<file path="config.mk">
export PLATFORM = asap7
export DESIGN_NAME = if2_inst_queue_flat
export DESIGN_NICKNAME = d
export VERILOG_FILES = /design/src/rtl/if2_inst_queue_if.sv /design/src/rtl/if2_inst_queue.sv /design/src/flat_wrapper.sv
export SDC_FILE = /design/constraint.sdc
export NUM_CORES = 1
export LEC_CHECK = 0
export BUFFER_PORTS_ARGS = -buffer_cell BUFx2_ASAP7_75t_R
export CORE_AREA = 1 1 37.3 37.5
export CORNER = TC
export CTS_CLUSTER_DIAMETER = 20
export DETAILED_ROUTE_END_ITERATION = 12
export DIE_AREA = 0 0 38.3 38.5
export SLEW_MARGIN = 20
export SYNTH_ARGS = -nofsm -noshare
export SYNTH_HDL_FRONTEND = slang
export SYNTH_SLANG_ARGS = --single-unit
</file>
<file path="constraint.sdc">
# times in ps, capacitances in fF
create_clock -name clk -period 720 [get_ports clk]
set_clock_uncertainty 15 [all_clocks]
set_input_delay 144 -clock clk [delete_from_list [all_inputs] [get_ports clk]]
set_output_delay 144 -clock clk [all_outputs]
set_load 1 [all_outputs]
</file>
<file path="src/rtl/if2_inst_queue_if.sv">
// IF2 -> ID instruction queue bus: fetch pair in, decode pair out,
// decode consume request, branch flush and front-end stall.
interface if2_inst_queue_if;
    logic [31:0] i_PC1;
    logic [31:0] i_PC2;
    logic [31:0] i_inst1;
    logic [31:0] i_inst2;
    logic [1:0]  i_is_valid;
    logic [1:0]  i_pop;
    logic        flush_BR;
    logic [31:0] o_PC1;
    logic [31:0] o_inst1;
    logic [31:0] o_PC2;
    logic [31:0] o_inst2;
    logic [1:0]  o_is_valid;
    logic        o_stall_IQ;

    // front end / decode side
    modport master (
        output i_PC1, i_PC2, i_inst1, i_inst2, i_is_valid, i_pop, flush_BR,
        input  o_PC1, o_inst1, o_PC2, o_inst2, o_is_valid, o_stall_IQ
    );

    // queue side
    modport slave (
        input  i_PC1, i_PC2, i_inst1, i_inst2, i_is_valid, i_pop, flush_BR,
        output o_PC1, o_inst1, o_PC2, o_inst2, o_is_valid, o_stall_IQ
    );
endinterface

</file>
<file path="src/rtl/if2_inst_queue.sv">
// Dual-issue instruction fetch queue: circular FIFO of {PC, inst} that
// accepts up to two fetched slots per cycle and presents the two oldest
// entries to decode. Stalls the front end whenever a full pair might not fit.
module if2_inst_queue #(
    parameter int DEPTH = 8,
    parameter int PTR_W = $clog2(DEPTH)
) (
    input  logic             clk,
    input  logic             rstn,
    if2_inst_queue_if.slave  q
);
    localparam int CNT_W = PTR_W + 1;
    localparam logic [CNT_W-1:0] STALL_LVL = CNT_W'(DEPTH - 2);

    logic [31:0]      pc_q   [DEPTH];
    logic [31:0]      inst_q [DEPTH];
    logic [PTR_W-1:0] head_q, tail_q;
    logic [CNT_W-1:0] count_q;

    logic             stall;
    logic             push_ok;
    logic [1:0]       n_push;
    logic [1:0]       n_pop;
    logic [PTR_W-1:0] head_p1, tail_p1;
    logic [31:0]      wr0_pc, wr0_inst;

    assign stall   = (count_q > STALL_LVL);
    assign push_ok = !stall && !q.flush_BR;
    assign head_p1 = head_q + PTR_W'(1);
    assign tail_p1 = tail_q + PTR_W'(1);

    // Pack valid slots toward tail; a lone younger slot still lands at tail.
    assign wr0_pc   = q.i_is_valid[0] ? q.i_PC1   : q.i_PC2;
    assign wr0_inst = q.i_is_valid[0] ? q.i_inst1 : q.i_inst2;

    // Accepted push count and clipped pop count (i_pop=10 is ignored).
    always_comb begin
        n_push = 2'd0;
        n_pop  = 2'd0;
        if (push_ok)
            n_push = {1'b0, q.i_is_valid[0]} + {1'b0, q.i_is_valid[1]};
        if (q.i_pop == 2'b11) begin
            if (count_q >= CNT_W'(2))
                n_pop = 2'd2;
            else if (count_q >= CNT_W'(1))
                n_pop = 2'd1;
        end else if (q.i_pop == 2'b01) begin
            if (count_q >= CNT_W'(1))
                n_pop = 2'd1;
        end
    end

    // Entry storage; intentionally not reset, qualified by count instead.
    always_ff @(posedge clk) begin
        if (push_ok && (q.i_is_valid != 2'b00)) begin
            pc_q[tail_q]   <= wr0_pc;
            inst_q[tail_q] <= wr0_inst;
        end
        if (push_ok && (q.i_is_valid == 2'b11)) begin
            pc_q[tail_p1]   <= q.i_PC2;
            inst_q[tail_p1] <= q.i_inst2;
        end
    end

    // Pointer and occupancy update; flush discards same-cycle push and pop.
    always_ff @(posedge clk or negedge rstn) begin
        if (!rstn) begin
            head_q  <= '0;
            tail_q  <= '0;
            count_q <= '0;
        end else if (q.flush_BR) begin
            head_q  <= '0;
            tail_q  <= '0;
            count_q <= '0;
        end else begin
            head_q  <= head_q + PTR_W'(n_pop);
            tail_q  <= tail_q + PTR_W'(n_push);
            count_q <= count_q + CNT_W'(n_push) - CNT_W'(n_pop);
        end
    end

    assign q.o_PC1      = pc_q[head_q];
    assign q.o_inst1    = inst_q[head_q];
    assign q.o_PC2      = pc_q[head_p1];
    assign q.o_inst2    = inst_q[head_p1];
    assign q.o_is_valid = {count_q >= CNT_W'(2), count_q >= CNT_W'(1)};
    assign q.o_stall_IQ = stall;
endmodule

</file>
<file path="src/flat_wrapper.sv">
// flat-port wrapper written by rule: the top's interface ports become plain ports
module if2_inst_queue_flat 
#(
    parameter int DEPTH = 8,
    parameter int PTR_W = $clog2(DEPTH)
)
  (clk, rstn, q_i_PC1, q_i_PC2, q_i_inst1, q_i_inst2, q_i_is_valid, q_i_pop, q_flush_BR, q_o_PC1, q_o_inst1, q_o_PC2, q_o_inst2, q_o_is_valid, q_o_stall_IQ);
  if2_inst_queue_if q_i ();
  input  logic clk;
  input  logic rstn;
  input wire logic [$bits(q_i.i_PC1)-1:0] q_i_PC1;
  input wire logic [$bits(q_i.i_PC2)-1:0] q_i_PC2;
  input wire logic [$bits(q_i.i_inst1)-1:0] q_i_inst1;
  input wire logic [$bits(q_i.i_inst2)-1:0] q_i_inst2;
  input wire logic [$bits(q_i.i_is_valid)-1:0] q_i_is_valid;
  input wire logic [$bits(q_i.i_pop)-1:0] q_i_pop;
  input wire logic [$bits(q_i.flush_BR)-1:0] q_flush_BR;
  output wire logic [$bits(q_i.o_PC1)-1:0] q_o_PC1;
  output wire logic [$bits(q_i.o_inst1)-1:0] q_o_inst1;
  output wire logic [$bits(q_i.o_PC2)-1:0] q_o_PC2;
  output wire logic [$bits(q_i.o_inst2)-1:0] q_o_inst2;
  output wire logic [$bits(q_i.o_is_valid)-1:0] q_o_is_valid;
  output wire logic [$bits(q_i.o_stall_IQ)-1:0] q_o_stall_IQ;
  assign q_i.i_PC1 = q_i_PC1;
  assign q_i.i_PC2 = q_i_PC2;
  assign q_i.i_inst1 = q_i_inst1;
  assign q_i.i_inst2 = q_i_inst2;
  assign q_i.i_is_valid = q_i_is_valid;
  assign q_i.i_pop = q_i_pop;
  assign q_i.flush_BR = q_flush_BR;
  assign q_o_PC1 = q_i.o_PC1;
  assign q_o_inst1 = q_i.o_inst1;
  assign q_o_PC2 = q_i.o_PC2;
  assign q_o_inst2 = q_i.o_inst2;
  assign q_o_is_valid = q_i.o_is_valid;
  assign q_o_stall_IQ = q_i.o_stall_IQ;
  if2_inst_queue #(.DEPTH(DEPTH), .PTR_W(PTR_W)) u_core (.clk(clk), .rstn(rstn), .q(q_i));
endmodule
</file>
<file path="asap7_excerpts/config.mk">
# Excerpt of asap7/config.mk
# A value set with ?= is a default, which the design's own settings replace.
export DONT_USE_CELLS          = *x1p*_ASAP7* *xp*_ASAP7*
export DONT_USE_CELLS          += SDF* ICG*
export PLACE_DENSITY ?= 0.60
export MIN_ROUTING_LAYER       ?= M2
export MIN_CLK_ROUTING_LAYER   ?= M4
export MAX_ROUTING_LAYER       ?= M7
</file>
<file path="asap7_excerpts/tech.lef">
# Excerpt of asap7/lef/asap7_tech_1x_201209.lef
LAYER M2
  TYPE ROUTING ;
  DIRECTION HORIZONTAL ;
  WIDTH 0.018 ;
  PITCH 0.045 0.036 ;
END M2
LAYER M3
  TYPE ROUTING ;
  DIRECTION VERTICAL ;
  PITCH 0.036 ;
  WIDTH 0.018 ;
END M3
LAYER M4
  TYPE ROUTING ;
  DIRECTION HORIZONTAL ;
  PITCH 0.048 ;
  WIDTH 0.024 ;
END M4
LAYER M5
  TYPE ROUTING ;
  DIRECTION VERTICAL ;
  PITCH 0.048 ;
  WIDTH 0.024 ;
END M5
LAYER M6
  TYPE ROUTING ;
  DIRECTION HORIZONTAL ;
  PITCH 0.064 ;
  WIDTH 0.032 ;
END M6
LAYER M7
  TYPE ROUTING ;
  DIRECTION VERTICAL ;
  PITCH 0.064 ;
  WIDTH 0.032 ;
  TYPE ROUTING ;
  DIRECTION VERTICAL ;
END M7
# Excerpt of asap7/lef/asap7sc7p5t_28_R_1x_220121a.lef
SITE asap7sc7p5t
  CLASS CORE ;
  SIZE 0.054 BY 0.270 ;
END asap7sc7p5t
</file>
<file path="asap7_excerpts/setRC.tcl">
# Excerpt of asap7/setRC.tcl
# kohm/um and fF/um, for estimates until the routed wires are extracted.
set_layer_rc -layer M2 -resistance 4.62311E-02 -capacitance 1.84542E-01
set_layer_rc -layer M3 -resistance 3.63251E-02 -capacitance 1.53955E-01
set_layer_rc -layer M4 -resistance 2.03083E-02 -capacitance 1.89434E-01
set_layer_rc -layer M5 -resistance 1.93005E-02 -capacitance 1.71593E-01
set_layer_rc -layer M6 -resistance 1.18619E-02 -capacitance 1.76146E-01
set_layer_rc -layer M7 -resistance 1.25311E-02 -capacitance 1.47030E-01
set_wire_rc -signal -resistance 3.23151E-02 -capacitance 1.73323E-01
set_wire_rc -clock -resistance 5.13971E-02 -capacitance 1.44549E-01
</file>
<file path="asap7_excerpts/cells.lib">
/* An excerpt, not the whole library; the values are those that the flow read. It holds, for a
   selection of cell families, the type with the most total area after synthesis of the first run.
   It also covers part of the worst setup path after synthesis of the first run. Some of that path's
   arcs have their delay table, with only the index points near the path's slews and loads. Of an
   arc's conditions, only those that set its delay on the path are kept. Further tables are
   examples, with their first few index points only. Units and nominal conditions, the same in each
   file, are given once. Other cells, attributes and tables are omitted. */
/* asap7/lib/NLDM/asap7sc7p5t_AO_RVT_TT_nldm_211120.lib.gz */
library (asap7sc7p5t_AO_RVT_TT_nldm_211120) {
  delay_model : table_lookup;
  capacitive_load_unit (1,ff);
  leakage_power_unit : "1pW";
  time_unit : "1ps";
  voltage_unit : "1V";
  nom_temperature : 25;
  nom_voltage : 0.7;
  operating_conditions (PVT_0P7V_25C) {
    process : 1;
    temperature : 25;
    voltage : 0.7;
  }
  cell (AO21x1_ASAP7_75t_R) {
    area : 0.08748;
    leakage_power () {
      value : 121.333;
    }
    pin (Y) {
      direction : output;
      function : "(A1 * A2) + (B)";
    }
    pin (A1) {
      direction : input;
      capacitance : 0.556025;
    }
    pin (A2) {
      direction : input;
      capacitance : 0.57002;
    }
    pin (B) {
      direction : input;
      capacitance : 0.570737;
    }
  }
}
/* asap7/lib/NLDM/asap7sc7p5t_INVBUF_RVT_TT_nldm_220122.lib.gz */
library (asap7sc7p5t_INVBUF_RVT_TT_nldm_211120) {
  lu_table_template (delay_template_7x7_x1) {
    variable_1 : input_net_transition;
    variable_2 : total_output_net_capacitance;
  }
  cell (BUFx2_ASAP7_75t_R) {
    area : 0.0729;
    pin (Y) {
      direction : output;
      function : "A";
      timing () {
        related_pin : "A";
        timing_sense : positive_unate;
        timing_type : combinational;
        cell_fall (delay_template_7x7_x1) {
          index_1 ("5, 10, 20, 40, 80");
          index_2 ("2.88, 5.76");
          values ( \
            "21.5177, 26.7805", \
            "23.2247, 28.4881", \
            "26.8191, 32.0155", \
            "33.4216, 38.7057", \
            "42.5447, 48.1008" \
          );
        }
      }
    }
    pin (A) {
      direction : input;
      capacitance : 0.534279;
    }
  }
}
/* asap7/lib/NLDM/asap7sc7p5t_OA_RVT_TT_nldm_211120.lib.gz */
library (asap7sc7p5t_OA_RVT_TT_nldm_211120) {
  lu_table_template (delay_template_7x7_x1) {
    variable_1 : input_net_transition;
    variable_2 : total_output_net_capacitance;
  }
  power_lut_template (power_template_7x7_x1) {
    variable_1 : input_transition_time;
    variable_2 : total_output_net_capacitance;
  }
  cell (OA211x2_ASAP7_75t_R) {
    area : 0.11664;
    leakage_power () {
      value : 158.446;
    }
    pin (Y) {
      direction : output;
      function : "(A1 * B * C) + (A2 * B * C)";
      timing () {
        related_pin : "C";
        timing_sense : positive_unate;
        timing_type : combinational;
        when : "(A1 * A2 * B)";
        cell_fall (delay_template_7x7_x1) {
          index_1 ("5, 10");
          index_2 ("1.44, 2.88, 5.76");
          values ( \
            "37.0058, 41.0607, 47.5157", \
            "38.6479, 42.7264, 49.1665" \
          );
        }
      }
      internal_power () {
        related_pin : "C";
        when : "(!A1 * A2 * B)";
        rise_power (power_template_7x7_x1) {
          index_1 ("5, 10, 20");
          index_2 ("1.44, 2.88, 5.76");
          values ( \
            "0.182451, 0.188444, 0.196101", \
            "0.18054, 0.186668, 0.194851", \
            "0.179179, 0.184837, 0.192528" \
          );
        }
      }
    }
    pin (A1) {
      direction : input;
      capacitance : 0.488092;
    }
    pin (A2) {
      direction : input;
      capacitance : 0.516908;
    }
    pin (B) {
      direction : input;
      capacitance : 0.393812;
    }
    pin (C) {
      direction : input;
      capacitance : 0.404454;
    }
  }
}
/* asap7/lib/NLDM/asap7sc7p5t_SEQ_RVT_TT_nldm_220123.lib */
library (asap7sc7p5t_SEQ_RVT_TT_nldm_220123) {
  power_lut_template (passive_power_template_7x1) {
    variable_1 : input_transition_time;
  }
  cell (DFFHQNx1_ASAP7_75t_R) {
    area : 0.2916;
    leakage_power () {
      value : 229.737;
    }
    pin (QN) {
      direction : output;
      function : "IQN";
    }
    pin (CLK) {
      direction : input;
      capacitance : 0.474736;
      internal_power () {
        when : "(!D * !QN)";
        fall_power (passive_power_template_7x1) {
          index_1 ("5, 10");
          values ( \
            "0.573837, 0.570405" \
          );
        }
      }
    }
    pin (D) {
      direction : input;
      capacitance : 0.558822;
    }
    ff (IQN,IQNN) {
      clocked_on : "CLK";
      next_state : "!D";
    }
  }
}
/* asap7/lib/NLDM/asap7sc7p5t_SIMPLE_RVT_TT_nldm_211120.lib.gz */
library (asap7sc7p5t_SIMPLE_RVT_TT_nldm_211120) {
  lu_table_template (delay_template_7x7_x1) {
    variable_1 : input_net_transition;
    variable_2 : total_output_net_capacitance;
  }
  cell (FAx1_ASAP7_75t_R) {
    area : 0.20412;
    pin (CON) {
      direction : output;
      function : "(!A * !B) + (!A * !CI) + (!B * !CI)";
      timing () {
        related_pin : "B";
        timing_sense : negative_unate;
        timing_type : combinational;
        when : "(!A * CI)";
        cell_rise (delay_template_7x7_x1) {
          index_1 ("10, 20, 40");
          index_2 ("1.44, 2.88, 5.76");
          values ( \
            "27.8644, 39.2851, 61.7625", \
            "31.0582, 42.4856, 65.0766", \
            "37.3889, 48.8179, 71.462" \
          );
        }
      }
    }
    pin (SN) {
      direction : output;
      function : "(A * B * !CI) + (A * !B * CI) + (!A * B * CI) + (!A * !B * !CI)";
    }
    pin (A) {
      direction : input;
      capacitance : 1.82696;
    }
    pin (B) {
      direction : input;
      capacitance : 1.99671;
    }
    pin (CI) {
      direction : input;
      capacitance : 1.49446;
    }
  }
  cell (NAND2x1_ASAP7_75t_R) {
    area : 0.08748;
    pin (Y) {
      direction : output;
      function : "(!A) + (!B)";
      timing () {
        related_pin : "A";
        timing_sense : negative_unate;
        timing_type : combinational;
        cell_fall (delay_template_7x7_x1) {
          index_1 ("10, 20");
          index_2 ("2.88, 5.76");
          values ( \
            "15.108, 23.3538", \
            "17.5877, 25.8649" \
          );
        }
      }
      timing () {
        related_pin : "B";
        timing_sense : negative_unate;
        timing_type : combinational;
        cell_fall (delay_template_7x7_x1) {
          index_1 ("80, 160");
          index_2 ("0.72, 1.44, 2.88");
          values ( \
            "15.9811, 21.3879, 30.0204", \
            "19.2702, 26.6206, 38.4652" \
          );
        }
      }
    }
    pin (A) {
      direction : input;
      capacitance : 0.990183;
    }
    pin (B) {
      direction : input;
      capacitance : 0.990331;
    }
  }
  cell (OR2x2_ASAP7_75t_R) {
    area : 0.08748;
    pin (Y) {
      direction : output;
      function : "(A) + (B)";
      timing () {
        related_pin : "B";
        timing_sense : positive_unate;
        timing_type : combinational;
        cell_fall (delay_template_7x7_x1) {
          index_1 ("10, 20, 40");
          index_2 ("1.44, 2.88");
          values ( \
            "24.0987, 27.5225", \
            "27.3217, 30.7461", \
            "33.2661, 36.7419" \
          );
        }
      }
    }
    pin (A) {
      direction : input;
      capacitance : 0.506717;
    }
    pin (B) {
      direction : input;
      capacitance : 0.520764;
    }
  }
  cell (XOR2x2_ASAP7_75t_R) {
    area : 0.16038;
    pin (Y) {
      direction : output;
      function : "(A * !B) + (!A * B)";
      timing () {
        related_pin : "A";
        timing_sense : negative_unate;
        timing_type : combinational;
        when : "B";
        cell_rise (delay_template_7x7_x1) {
          index_1 ("20, 40");
          index_2 ("1.44, 2.88, 5.76");
          values ( \
            "37.0541, 40.8184, 47.3287", \
            "42.2355, 46.0374, 52.5525" \
          );
        }
      }
    }
    pin (A) {
      direction : input;
      capacitance : 0.920837;
    }
    pin (B) {
      direction : input;
      capacitance : 0.972031;
    }
  }
}
</file>
After elaboration in Yosys (flattened, before gate mapping)
Memory sizes are Yosys's and may differ from the RTL's. Cells that the tools add are included.

Memories kept: 2. Word-level logic and storage cells: 38. Input bits: 135. Bits in writable memories: 512. Bits in registers: 10.

Memories: u_core.inst_q (depth 8, bits a word 32, read ports 2, clocked after memory_dff 0, write ports 2, RTL line if2_inst_queue.sv:16) `logic [31:0] inst_q [DEPTH];`; u_core.pc_q (depth 8, bits a word 32, read ports 2, clocked after memory_dff 0, write ports 2, RTL line if2_inst_queue.sv:15) `logic [31:0] pc_q [DEPTH];`.

Muxes and demuxes: 14. Reductions and logical operators: 6. Order comparisons: 3. Equality and inequality tests: 3. Add/sub/neg operators: 7.

Operator list (number): two-way mux 32 bit (2); two-way mux 2 bit (4); adder 3 x 1 -> 3 bit, second input constant (2); adder 3 x 2 -> 3 bit (2); two-way mux 3 bit (2); two-way mux 1 bit (5); adder 4 x 2 -> 4 bit (1); == test 2 bit, second input constant (2); greater-or-equal comparator 4 x 1 -> 1 bit, second input constant (1); greater-or-equal comparator 4 x 2 -> 1 bit, second input constant (1); greater-than comparator 4 x 3 -> 1 bit, second input constant (1); two-way mux 4 bit (1); subtractor 4 x 2 -> 4 bit (1); logical AND 1 bit (3); adder 1 x 1 -> 2 bit (1); == test 2 x 1 -> 1 bit, second input constant (1); zero test 1 bit (2); nonzero test 2 bit (1).

Logic depth before layout (Yosys ltp)
Gate-level depths: netlist of the first run.

Depth after elaboration: 7. Mapped depth: 11. Gate-level depth less buffers: 10.

Worst setup path after synthesis of the first run
No wires, ideal clock.

Path type: input-to-reg. Start point: input q_i_is_valid[0]. End point: memory u_core.inst_q[7][10]. Path buffers: 3. Cell stages on the path: 10. Arrival: 454.9 ps. Setup slack: 243.4 ps. Cells stage by stage: BUFx2 -> XOR2x2 -> NAND2x1 -> OR2x2 -> FAx1 -> NAND2x1 -> BUFx2 -> BUFx2 -> OR3x1 -> OA211x2.

RTL lines: from (decl) (RTL line flat_wrapper.sv:15) `input wire logic [$bits(q_i.i_is_valid)-1:0] q_i_is_valid;`; to (decl) (RTL line if2_inst_queue.sv:16).

Final worst setup path of the first run
Start point: register u_core.head_q[1]. End point: output q_o_PC1[25].

Word-level cells in the longest chain between the ends: 1.

Ends and longest elaborated chain: from (decl) (RTL line if2_inst_queue.sv:17) `logic [PTR_W-1:0] head_q, tail_q;`; from (signal assigned) (RTL line if2_inst_queue.sv:76) `head_q <= head_q + PTR_W'(n_pop);`; memory (8 x 32 bit); to (decl) (RTL line flat_wrapper.sv:18) `output wire logic [$bits(q_i.o_PC1)-1:0] q_o_PC1;`.

Every way passes these cells.

The excerpt's cells in the synthesized netlist of the first run
Instances and area: DFFHQNx1 (number 512, total area 149.299 µm²); OA211x2 (number 451, total area 52.605 µm²); AO21x1 (number 480, total area 41.990 µm²); NAND2x1 (number 331, total area 28.956 µm²); BUFx2 (number 330, total area 24.057 µm²); FAx1 (number 4, total area 0.816 µm²); XOR2x2 (number 4, total area 0.642 µm²); OR2x2 (number 4, total area 0.350 µm²); types not in the excerpt (27) (number 1784, total area 158.499 µm²); total (number 3900, total area 457.214 µm²).

Slew, load and delay along the worst setup path after synthesis of the first run
No wires, ideal clock.

Path type: input-to-reg. Arrival at the input port: 144.0 ps.

Arc by arc: BUFx2 (pins A to Y, edge in and out fall to fall, input transition 0.0 ps, load capacitance 5.56 fF, arc delay 24.7 ps, arrival at the output 168.7 ps); XOR2x2 (pins A to Y, edge in and out fall to rise, input transition 23.0 ps, load capacitance 0.99 fF, arc delay 36.6 ps, arrival at the output 205.4 ps); NAND2x1 (pins A to Y, edge in and out rise to fall, input transition 10.9 ps, load capacitance 3.43 fF, arc delay 16.9 ps, arrival at the output 222.3 ps); OR2x2 (pins B to Y, edge in and out fall to fall, input transition 24.8 ps, load capacitance 2.54 fF, arc delay 31.4 ps, arrival at the output 253.6 ps); FAx1 (pins B to CON, edge in and out fall to rise, input transition 15.1 ps, load capacitance 4.05 fF, arc delay 50.0 ps, arrival at the output 303.7 ps); NAND2x1 (pins B to Y, edge in and out rise to fall, input transition 92.0 ps, load capacitance 1.07 fF, arc delay 19.2 ps, arrival at the output 322.9 ps); BUFx2 (pins A to Y, edge in and out fall to fall, input transition 25.0 ps, load capacitance 5.49 fF, arc delay 33.2 ps, arrival at the output 356.1 ps); BUFx2 (pins A to Y, edge in and out fall to fall, input transition 23.0 ps, load capacitance 5.53 fF, arc delay 32.6 ps, arrival at the output 388.7 ps); OR3x1 (pins B to Y, edge in and out fall to fall, input transition 23.1 ps, load capacitance 0.40 fF, arc delay 30.0 ps, arrival at the output 418.8 ps); OA211x2 (pins C to Y, edge in and out fall to fall, input transition 9.9 ps, load capacitance 0.56 fF, arc delay 36.1 ps, arrival at the output 454.9 ps).

Arrival: 454.9 ps. Required time: 698.2 ps. Setup slack: 243.4 ps.

==> results of run 1 <==
area by class of cell:
cell class                 instances  area [µm²]
sequential                       522       153.1
clock buffer                      46       11.80
timing repair buffer             331       27.95
clock inverter                    12       1.589
multi-input combinational       2474       251.7
fill                            6564       831.4
tie                               10      0.4374
tap                              336       9.798
inverter                         527       23.17
kinds of logic (layout without fill, tap and decap cells):
family,after synthesis,after routing,share of synthesized area
xor+xnor,9,9,0.003157
compound gates,1620,1620,0.3825
other cells,1,10,0.00009567
fa+ha+maj,4,4,0.001786
simple gates,841,841,0.1631
buf+inv,903,916,0.1145
flops,522,522,0.3348
routing by layer:
| metal | up-vias | track usage | part of all wire |
|---|---|---|---|
| M1 | 13813 | - | - |
| M2 | 21314 | 0.2731 | 0.38 |
| M3 | 3015 | 0.2270 | 0.47 |
| M4 | 280 | 0.02866 | 0.13 |
| M5 | 2 | 0.01607 | 0.022 |
| M6 | 0 | 0 | 0.00014 |
| M7 | - | 0 | 0 |
path summary, 6_finish.rpt:
| check | from | to | slack, ps |
|---|---|---|---|
| worst min-delay path | rstn | u_core.count_q[0] | 16 |
| max in group asynchronous | rstn | u_core.tail_q[0] | 650 |
| worst min register to register | u_core.inst_q[5][30] | u_core.inst_q[5][30] | 40 |
| worst max register to register | u_core.count_q[2] | u_core.inst_q[7][3] | 177 |
| worst max-delay path | u_core.head_q[1] | q_o_PC1[25] | 11 |
| min in group clk | q_flush_BR | u_core.head_q[1] | 34 |
sequential cells by signal, summed over array words and instances (netlist names):
register / cells
u_core.pc_q: 256
u_core.inst_q: 256
u_core.count_q: 4
u_core.head_q: 3
u_core.tail_q: 3
through the flow:
| stage | power (mW) | instance area [µm²] | hold WS [ps] | instances |
|---|---|---|---|---|
| 2_1_floorplan | 3.552 | 457.6 | 38.60 | 3909 |
| 3_3_place_gp | 4.071 | 465.3 | 39.88 | 4198 |
| 3_5_place_dp | 4.079 | 465.3 | 40.11 | 4198 |
| 4_1_cts | 4.745 | 478.7 | 6.804 | 4256 |
| 5_1_grt | 4.925 | 479.6 | 9.716 | 4258 |
| 6_report | 4.768 | 479.6 | 15.88 | 4258 |
cell usage after synthesis, types with 2 or more instances:
master       number  share of area
INVx1           526          0.050
DFFHQNx1        512           0.33
AO21x1          480          0.092
OA211x2         451           0.12
OR3x1           357          0.068
NAND2x1         331          0.063
BUFx2           330          0.053
AO22x1          248          0.071
AO32x1          155          0.040
OA21x2          155          0.035
AO21x2          113          0.025
AND2x2           78          0.015
NOR2x1           47         0.0090
BUFx3            25         0.0048
BUFx6f           20         0.0064
AOI21x1          13         0.0033
DFFASRHQNx1      10         0.0083
AND3x1            6         0.0011
XNOR2x2           5         0.0018
AND2x4            4         0.0013
AND4x1            4        0.00089
FAx1              4         0.0018
OAI22x1           4         0.0013
OR2x2             4        0.00077
XOR2x2            4         0.0014
AND4x2            2        0.00051
AND5x2            2         0.0013
NAND2x2           2        0.00064
NOR2x2            2        0.00064
power groups by stage:
stage	clock network (mW)	logic, mW	registers, mW
2_1_floorplan	0	1.92	1.63
3_3_place_gp	0	2.42	1.65
3_5_place_dp	0	2.43	1.65
4_1_cts	0.689	2.44	1.62
5_1_grt	0.714	2.58	1.63
6_report	0.689	2.47	1.61
==> qor.yml, run 1 <==
status:
  run_status: "finished clean"
logic_synthesis:
  synth_area_um2: 457.2
  async_flop_share: 0.01916
  synthDistinctLibCells: 35
  postSynthCellCount: 3900
  ys_warn_count: 1
  yosys_register_bits: 522
  avgSynthCellArea_um2: 0.1172
  synth_flop_cell: "DFFHQNx1"
  yosysSeqAreaShare: 0.3348
sta:
  hold_viol: 0
  clock.fmax_mhz: 1410
  grt_setup_unrepaired: "no"
  tns_ps: 0
  maxSlewViolCount: 0
  slew_headroom: 0.1156
  period_needed_ps: 709.2
  setup_viol: 0
  timing.final.crit_share: 0.9850
  setup_slack_ps: 10.77
  worst_pin_slew_ps: 283.0
clocking:
  cts_root_buf: "BUFx8"
  path_clk_slew_ps: 18
  cts_resized: 0
  htree_levels: 1
  cts_hold_buf: 0
  cts.path.max_buffers: 3
  cts_setup_buffers: 0
  clk_latency_ps: 110
  cts.sinks: 522
  tritoncts: "built"
  numCtsBuffers: 31
worst_setup_path:
  crit_path_cell_trace: "BUFx10 -> BUFx10 -> OA211x2 -> OR3x1 -> OA21x2 -> BUFx2"
  worstSetupPathType: "flop to primary output"
  cpPeakStageDelay_ps: 75
  ff2ff_path_depth: 9
  slowest_stage: "DFFASRHQNx1"
  crit_buf_inv: 3
  cp.depth: 6
  crit_required_ps: 561
  crit_family: "buffers and inverters"
  cpMostUsedCell: "BUFx10"
  arrival_ps: 550
  worstSetupEndpointType: "primary output"
  cp-start-kind: "flop"
  cp_max_fo: 120
place:
  portBuffers: 265
  place.gp.congestion: 0.5621
  dp_slack_ps: 93.74
  hpwl_um: 8122
final_layout:
  drive_gt1_frac: 0.3103
  final_cell_mix: "523 x INVx1, 512 x DFFHQNx1, 480 x AO21x1"
  area_delta_synth_final_pct: 4.889
  postLayoutCoreUtil: 0.3658
  mostFrequentLayoutCell: "INVx1"
  n_antenna_cell: 0
  nNetsFinal: 4036
pwr:
  swShare: 0.3532
  internal_power_mw: 3.084
  leakage_nw: 436.2
  seq_power_share: 0.339
  power_density_mw_per_mm2: 9943
  ir_drop_mv: 2.804
  power.switching_mw: 1.684
  power.share.clock: 0.144
  combPwrFrac: 0.517
routing:
  drt_first_iter_violations: 911
  wl_per_cell_um: 3.406
  via_per_inst: 9.024
  drtPass1Iterations: 5
  vias: 38424
  wirelength_m2_um: 5460
  wirelength_um: 14500
  route.m4.wl_um: 1865
  drc: 0
  ant_nets: 0
  dr_wl_m3_um: 6858
global_route:
  grt_pass1_vias: 32735
  overflow: 0
  track_usage: 0.1122
  grt_pass1_wl_um: 20460
  grt_start_max_net_pins: 157
floorplanning:
  die_y_um: 38.50
  dieArea_mm2: 0.001475
  start_util: 0.3488
  die_w_um: 38.30
  io_pins: 266
  fp.coreArea_mm2: 0.001311
  rows: 134
job:
  maxCapViolCount: 0
min_path:
  worstHoldPathType: "input port to async pin"
(Power assumes the default switching activity.)
==> inputs of run 2 (changes only) <==
- RECOVER_POWER: not set -> 50
==> run 2 against run 1 <==
Sequential cell count unchanged. Largest cell class unchanged. Via count fell by 0.17%. Die area unchanged.
==> qor.yml, run 2 (synthesis results as in run 1) <==
floorplanning:
  fp.coreArea_mm2: 0.001311  # unchanged
  die_y_um: 38.50  # unchanged
  die_w_um: 38.30  # unchanged
  rows: 134  # unchanged
  start_util: 0.3488  # unchanged
  io_pins: 266  # unchanged
  dieArea_mm2: 0.001475  # unchanged
worst_setup_path:
  reg2reg_slack_ps: 162  # -15 ps
  slowest_stage: "DFFASRHQNx1"
  cp_max_fo: 120  # unchanged
  crit_required_ps: 561  # about the same
  crit_start: "u_core.head_q[1]"
  arrival_ps: 544  # -7 ps
  worstSetupPathType: "flop to primary output"
  r2r-end: "u_core.pc_q[3][24]"
  worstSetupEndpointType: "primary output"
  cpMostUsedCell: "BUFx10"
  cp-start-kind: "flop"
  crit_path_cell_trace: "BUFx10 -> BUFx10 -> OA211x2 -> OR3x1 -> OA21x2 -> BUFx2"
  cpPeakStageDelay_ps: 75  # about the same
  ff2ff_path_depth: 8  # -1
  rr_startpoint: "u_core.count_q[2]"
clocking:
  cts_setup_buffers: 0  # unchanged
  cts_root_buf: "BUFx8"
  clk_latency_ps: 110  # about the same
  htree_levels: 1  # unchanged
  numCtsBuffers: 31  # unchanged
  cts.sinks: 522  # unchanged
  path_clk_slew_ps: 17  # about the same
  cts_resized: 0  # unchanged
  tritoncts: "built"
  cts_hold_buf: 0  # unchanged
  cts.path.max_buffers: 3  # unchanged
global_route:
  overflow: 0  # unchanged
  grt_pass1_vias: 32735  # unchanged
  track_usage: 0.1122  # unchanged
  grt_pass1_wl_um: 20460  # unchanged
  grt_start_max_net_pins: 157  # unchanged
routing:
  drtPass1Iterations: 5  # unchanged
  wl_per_cell_um: 3.405  # about the same
  wirelength_um: 14500  # about the same
  vias: 38358  # -0.17%
  ant_nets: 0  # unchanged
  drc: 0  # unchanged
  via_per_inst: 9.008  # -0.17%
  drt_first_iter_violations: 906  # -0.55%
final_layout:
  final_cell_mix: "524 x INVx1, 512 x DFFHQNx1, 480 x AO21x1"
  top_regs: "u_core.inst_q (256), u_core.pc_q (256), u_core.count_q (4)"
  mostFrequentLayoutCell: "INVx1"
  nNetsFinal: 4036  # unchanged
  drive_gt1_frac: 0.3098  # -0.0005099
  area_delta_synth_final_pct: 4.850  # about the same
  postLayoutCoreUtil: 0.3657  # about the same
  n_antenna_cell: 0  # unchanged
pwr:
  leakage_nw: 435.6  # -0.13%
  ir_drop_mv: 2.806  # about the same
  power_density_mw_per_mm2: 9946  # about the same
sta:
  slew_headroom: 0.1156  # unchanged
  period_needed_ps: 702.6  # -6.653 ps
  setup_viol: 0  # unchanged
  clock.fmax_mhz: 1423  # +0.95%
  setup_slack_ps: 17.43  # +6.653 ps
  tns_ps: 0  # unchanged
  maxSlewViolCount: 0  # unchanged
  hold_viol: 0  # unchanged
  timing.final.crit_share: 0.9758  # -0.009240
  worst_pin_slew_ps: 283.0  # +0.00002670 ps
  grt_setup_unrepaired: "no"
place:
  hpwl_um: 8122  # unchanged
  place.gp.congestion: 0.5621  # unchanged
  portBuffers: 265  # unchanged
  dp_slack_ps: 93.74  # unchanged
status:
  run_status: "finished clean"
min_path:
  worstHoldPathType: "input port to async pin"
job:
  maxCapViolCount: 0  # unchanged
run 2: cell types whose count changed in the layout (fill, tap and decap cells not counted):
cell / delta
BUFx2: +2
OR3x1: +1
INVx2: -1
BUFx10: -1
INVx1: +1
BUFx3: -1
OR3x2: -1
run 2: power breakdown:
group / total, mW / internal, mW / leakage [nW] / switching, mW
clock: 0.689 / 0.350 / 19.5 / 0.339
combinational: 2.46 / 1.31 / 299 / 1.16
sequential: 1.61 / 1.43 / 117 / 0.188
total: 4.77 / 3.08 / 436 / 1.68
run 2: final cells by class:
cell class,count,area (µm²)
Fill cell,6568,831.6
Inverter,527,23.15
Clock buffer,46,11.80
Timing Repair Buffer,331,27.80
Clock inverter,12,1.589
Tap cell,336,9.798
Tie cell,10,0.4374
Sequential cell,522,153.1
Multi-Input combinational cell,2474,251.7
run 2: per-layer routing:
metal  track usage  wire length [µm]  vias up
M1               -                 -    13813
M2          0.2731              5452    21247
M3          0.2270              6861     3011
M4         0.02866              1866      285
M5         0.01607               315        2
M6               0                 2        0
M7               0                 0        -
run 2: metrics by stage:
step	total power [mW]	hold WS, ps	instance area [µm²]	cells
global placement	4.071	39.88	465.3	4198
detailed placement	4.079	40.11	465.3	4198
finish	4.768	16.51	479.4	4258
floorplan	3.552	38.60	457.6	3909
CTS	4.745	6.804	478.7	4256
global route	4.925	9.716	479.4	4258
run 2: critical path, delay by kind of cell (launching register included):
kind | cells | cell delay [ps]
buf+inv | 3 | 127
compound gates | 2 | 93
flops | 1 | 75
simple gates | 1 | 30
run 2: worst max path at each step:
stage                                end  slack (ps)  cells past startpoint
CTS                          q_o_PC2[13]          53                      6
global placement      u_core.pc_q[3][24]         101                      7
global route                 q_o_PC1[25]          19                      6
floorplan           u_core.inst_q[7][10]         243                     10
finish                       q_o_PC1[25]          17                      6
detailed placement    u_core.pc_q[3][25]          94                      7
==> inputs of run 3 (changes only) <==
- ABC_AREA: not set -> 1
- BUFFER_PORTS_ARGS: -buffer_cell BUFx2_ASAP7_75t_R -> not set
- CORE_AREA: 1 1 37.3 37.5 -> 1 1 41 41.2
- DIE_AREA: 0 0 38.3 38.5 -> 0 0 42 42.2
- DONT_BUFFER_PORTS: not set -> 1
==> run 3 against run 2 <==
The flow now finishes with violations (capacitance limit, slew limit). Synthesized area increased by 21%. Critical path depth rose by 2. Routed wire length grew 29%. Design area rose by 16%. Sequential power fell by 2%. Global-route usage grew 0.97 points. Largest power group unchanged.
==> qor.yml, run 3 <==
pwr:
  power.share.clock: 0.152  # +0.008
  swShare: 0.4085  # +0.05532
  power.switching_mw: 1.947  # +16%
  power_density_mw_per_mm2: 8565  # -14%
  combPwrFrac: 0.518  # about the same
  seq_power_share: 0.330  # -0.009
  ir_drop_mv: 3.382  # +21%
  internal_power_mw: 2.818  # -8.6%
  leakage_nw: 477.9  # +9.7%
final_layout:
  area_delta_synth_final_pct: 0.1865
  drive_gt1_frac: 0.1397  # -0.1701
  regArea_um2: 153.1  # unchanged
  n_antenna_cell: 0  # unchanged
  top_regs: "u_core.inst_q (256), u_core.pc_q (256), u_core.count_q (4)"
  final_cell_mix: "998 x NAND2x1, 512 x DFFHQNx1, 511 x INVx1"
  mostFrequentLayoutCell: "NAND2x1"
  nNetsFinal: 4576  # +13%
  multiInputGateArea_um2: 342.9  # +36%
  postLayoutCoreUtil: 0.3485  # -0.01723
  fin_cells: 4830  # +13%
  nFillCells: 7542  # +15%
floorplanning:
  die_y_um: 42.20  # +9.6%
  rows: 148  # +10%
  start_util: 0.3478  # -0.0009582
  die_w_um: 42  # +9.7%
  dieArea_mm2: 0.001772  # +20%
  io_pins: 266  # unchanged
  fp.coreArea_mm2: 0.001597  # +22%
global_route:
  overflow: 0  # unchanged
  track_usage: 0.1219  # +0.009673
  grt_start_max_net_pins: 146  # -7.0%
  grt_pass1_vias: 36955  # +13%
  grt_pass1_wl_um: 25740  # +26%
worst_setup_path:
  cp_max_fo: 98  # -18%
  worstSetupEndpointType: "flop"
  cp-start-kind: "input port"
  arrival_ps: 757  # +214 ps
  crit_required_ps: 793  # +232 ps
  worstSetupPathType: "input port to flop"
routing:
  wl_per_cell_um: 3.881  # +14%
  ant_nets: 0  # unchanged
  wirelength_um: 18750  # +29%
  drtPass1Iterations: 4  # -1
  wirelength_m2_um: 6826  # +25%
  via_per_inst: 8.998  # -0.12%
  drt_first_iter_violations: 818  # -9.7%
  route.m4.wl_um: 2478  # +33%
  dr_wl_m3_um: 8681  # +27%
  vias: 43460  # +13%
  drc: 0  # unchanged
logic_synthesis:
  synthDistinctLibCells: 33  # -5.7%
  yosys_register_bits: 522  # unchanged
  synth.top_cells.by_area: "DFFHQNx1 27%, NAND2x1 16%, AOI22x1 8.6%"
  ys_warn_count: 1  # unchanged
  synth_flop_cell: "DFFHQNx1"
  postSynthCellCount: 4780  # +23%
  avgSynthCellArea_um2: 0.1162  # -0.89%
  yosysTopAreaCellShare: 0.2688  # -0.05772
  synth.most_common_cell: "NAND2x1"
  synth_area_um2: 555.4  # +21%
  yosysSeqAreaShare: 0.2756  # -0.05918
  synthTopCellsByCount: "997 x NAND2x1, 520 x INVx1, 512 x DFFHQNx1"
  synth_top_cell_by_area: "DFFHQNx1"
  async_flop_share: 0.01916  # unchanged
job:
  maxCapViolCount: 4  # +4
place:
  dp.cells: 4768  # +14%
  hpwl_um: 10530  # +30%
  place.gp.congestion: 0.5788  # +3.0%
  dp_slack_ps: 73.36  # -20.38 ps
  portBuffers: 0  # -100%
clocking:
  tritoncts: "built"
  cts.path.max_buffers: 3  # unchanged
  numCtsBuffers: 31  # unchanged
  cts_root_buf: "BUFx8"
  clk_latency_ps: 109  # about the same
  path_clk_slew_ps: 19  # about the same
  cts_resized: 0  # unchanged
  cts.sinks: 522  # unchanged
  htree_levels: 1  # unchanged
sta:
  clock.fmax_mhz: 1462  # +2.7%
  period_needed_ps: 684.2  # -18.40 ps
  grt_setup_unrepaired: "no"
  timing.final.crit_share: 0.9502  # -0.02555
  hold_viol: 0  # unchanged
  fin_hold_ws_ps: 13.68  # -2.838 ps
  setup_slack_ps: 35.82  # +18.40 ps
  worst_pin_slew_ps: 410.4  # +127.4 ps
  setup_viol: 0  # unchanged
  slew_headroom: -0.2824  # -0.3980
  maxSlewViolCount: 404  # +404
  tns_ps: 0  # unchanged
status:
  violations: "capacitance limit, slew limit"
  run_status: "complete, but fails checks"
min_path:
  worstHoldPathType: "input port to flop"
-- run 3: changes by cell type in the layout (fill, tap and decap cells not counted), moves of 127 or more --
cell	delta
NAND2x1	+667
OR3x1	-342
AOI22x1	+327
OA211x2	-293
AOI21x1	+261
BUFx2	-257
OAI21x1	+235
AO22x1	-170
AO32x1	-141
NOR2x1	+127
-- run 3: logic make-up (layout without fill, tap and decap cells) --
group / after synthesis / after routing / share of synthesized area
compound gates: 1717 / 1717 / 0.3545
simple gates: 1531 / 1531 / 0.2616
buf+inv: 1004 / 674 / 0.1063
flops: 522 / 522 / 0.2756
fa+ha+maj: 4 / 4 / 0.001470
other cells: 1 / 10 / 0.00007876
xor+xnor: 1 / 1 / 0.0002888
-- run 3: area by class of cell --
cell class,instances,share of cell area
well taps,371,0.01944
flip-flops and latches,522,0.2751
multi-input cells,3253,0.6162
repair buffers,93,0.02159
inverters,526,0.04206
clock inverters,8,0.001756
tie cells,10,0.0007861
clock buffers,47,0.02303
-- run 3: per-layer routing --
layer,GRT usage,share of wire,up-vias
M7,0,0,-
M6,0,0.00016,2
M5,0.03211,0.040,6
M4,0.03999,0.13,390
M3,0.2393,0.46,3501
M2,0.2842,0.36,24373
M1,-,-,15188
-- run 3: metrics by stage --
step | power (mW) | area [µm²]
finish | 4.766 | 556.4
detailed placement | 4.058 | 541.7
CTS | 4.759 | 555.6
global placement | 4.048 | 541.7
global route | 4.929 | 556.4
floorplan | 3.726 | 555.8
-- run 3: critical path, stage by stage --
cell and delay (ps):
AND2x2 66, NAND3x1 92, BUFx10 74, NOR2x1 50, NOR2x2 15, BUFx3 147
NAND2x1 30, NAND2x1 23
-- run 3: path summary, 6_finish.rpt --
kind / start / end / slack (ps) / cells after the start
hold / removal: q_flush_BR / u_core.count_q[1] / 14 / 1
min in group asynchronous: rstn / u_core.count_q[0] / 19 / 1
max in group asynchronous: rstn / u_core.tail_q[0] / 641 / 1
hold reg to reg: u_core.pc_q[7][23] / u_core.pc_q[7][23] / 51 / 2
setup / recovery: q_i_is_valid[0] / u_core.inst_q[2][24] / 36 / 8
setup reg to reg: u_core.count_q[1] / u_core.pc_q[2][9] / 45 / 9
-- run 3: timing repair --
action	4_1_cts	5_1_grt
hold endpoints to repair	10	0
hold buffers	1	0
setup buffers	0	0
-- run 3: power by group through the flow --
stage                     Sequential [mW]  Clock [mW]  Combinational [mW]
after floorplan                      1.59           0                2.14
after global placement               1.61           0                2.44
after detailed placement             1.61           0                2.45
after CTS                            1.58       0.722                2.46
after global routing                 1.59       0.746                2.59
final                                1.57       0.723                2.47
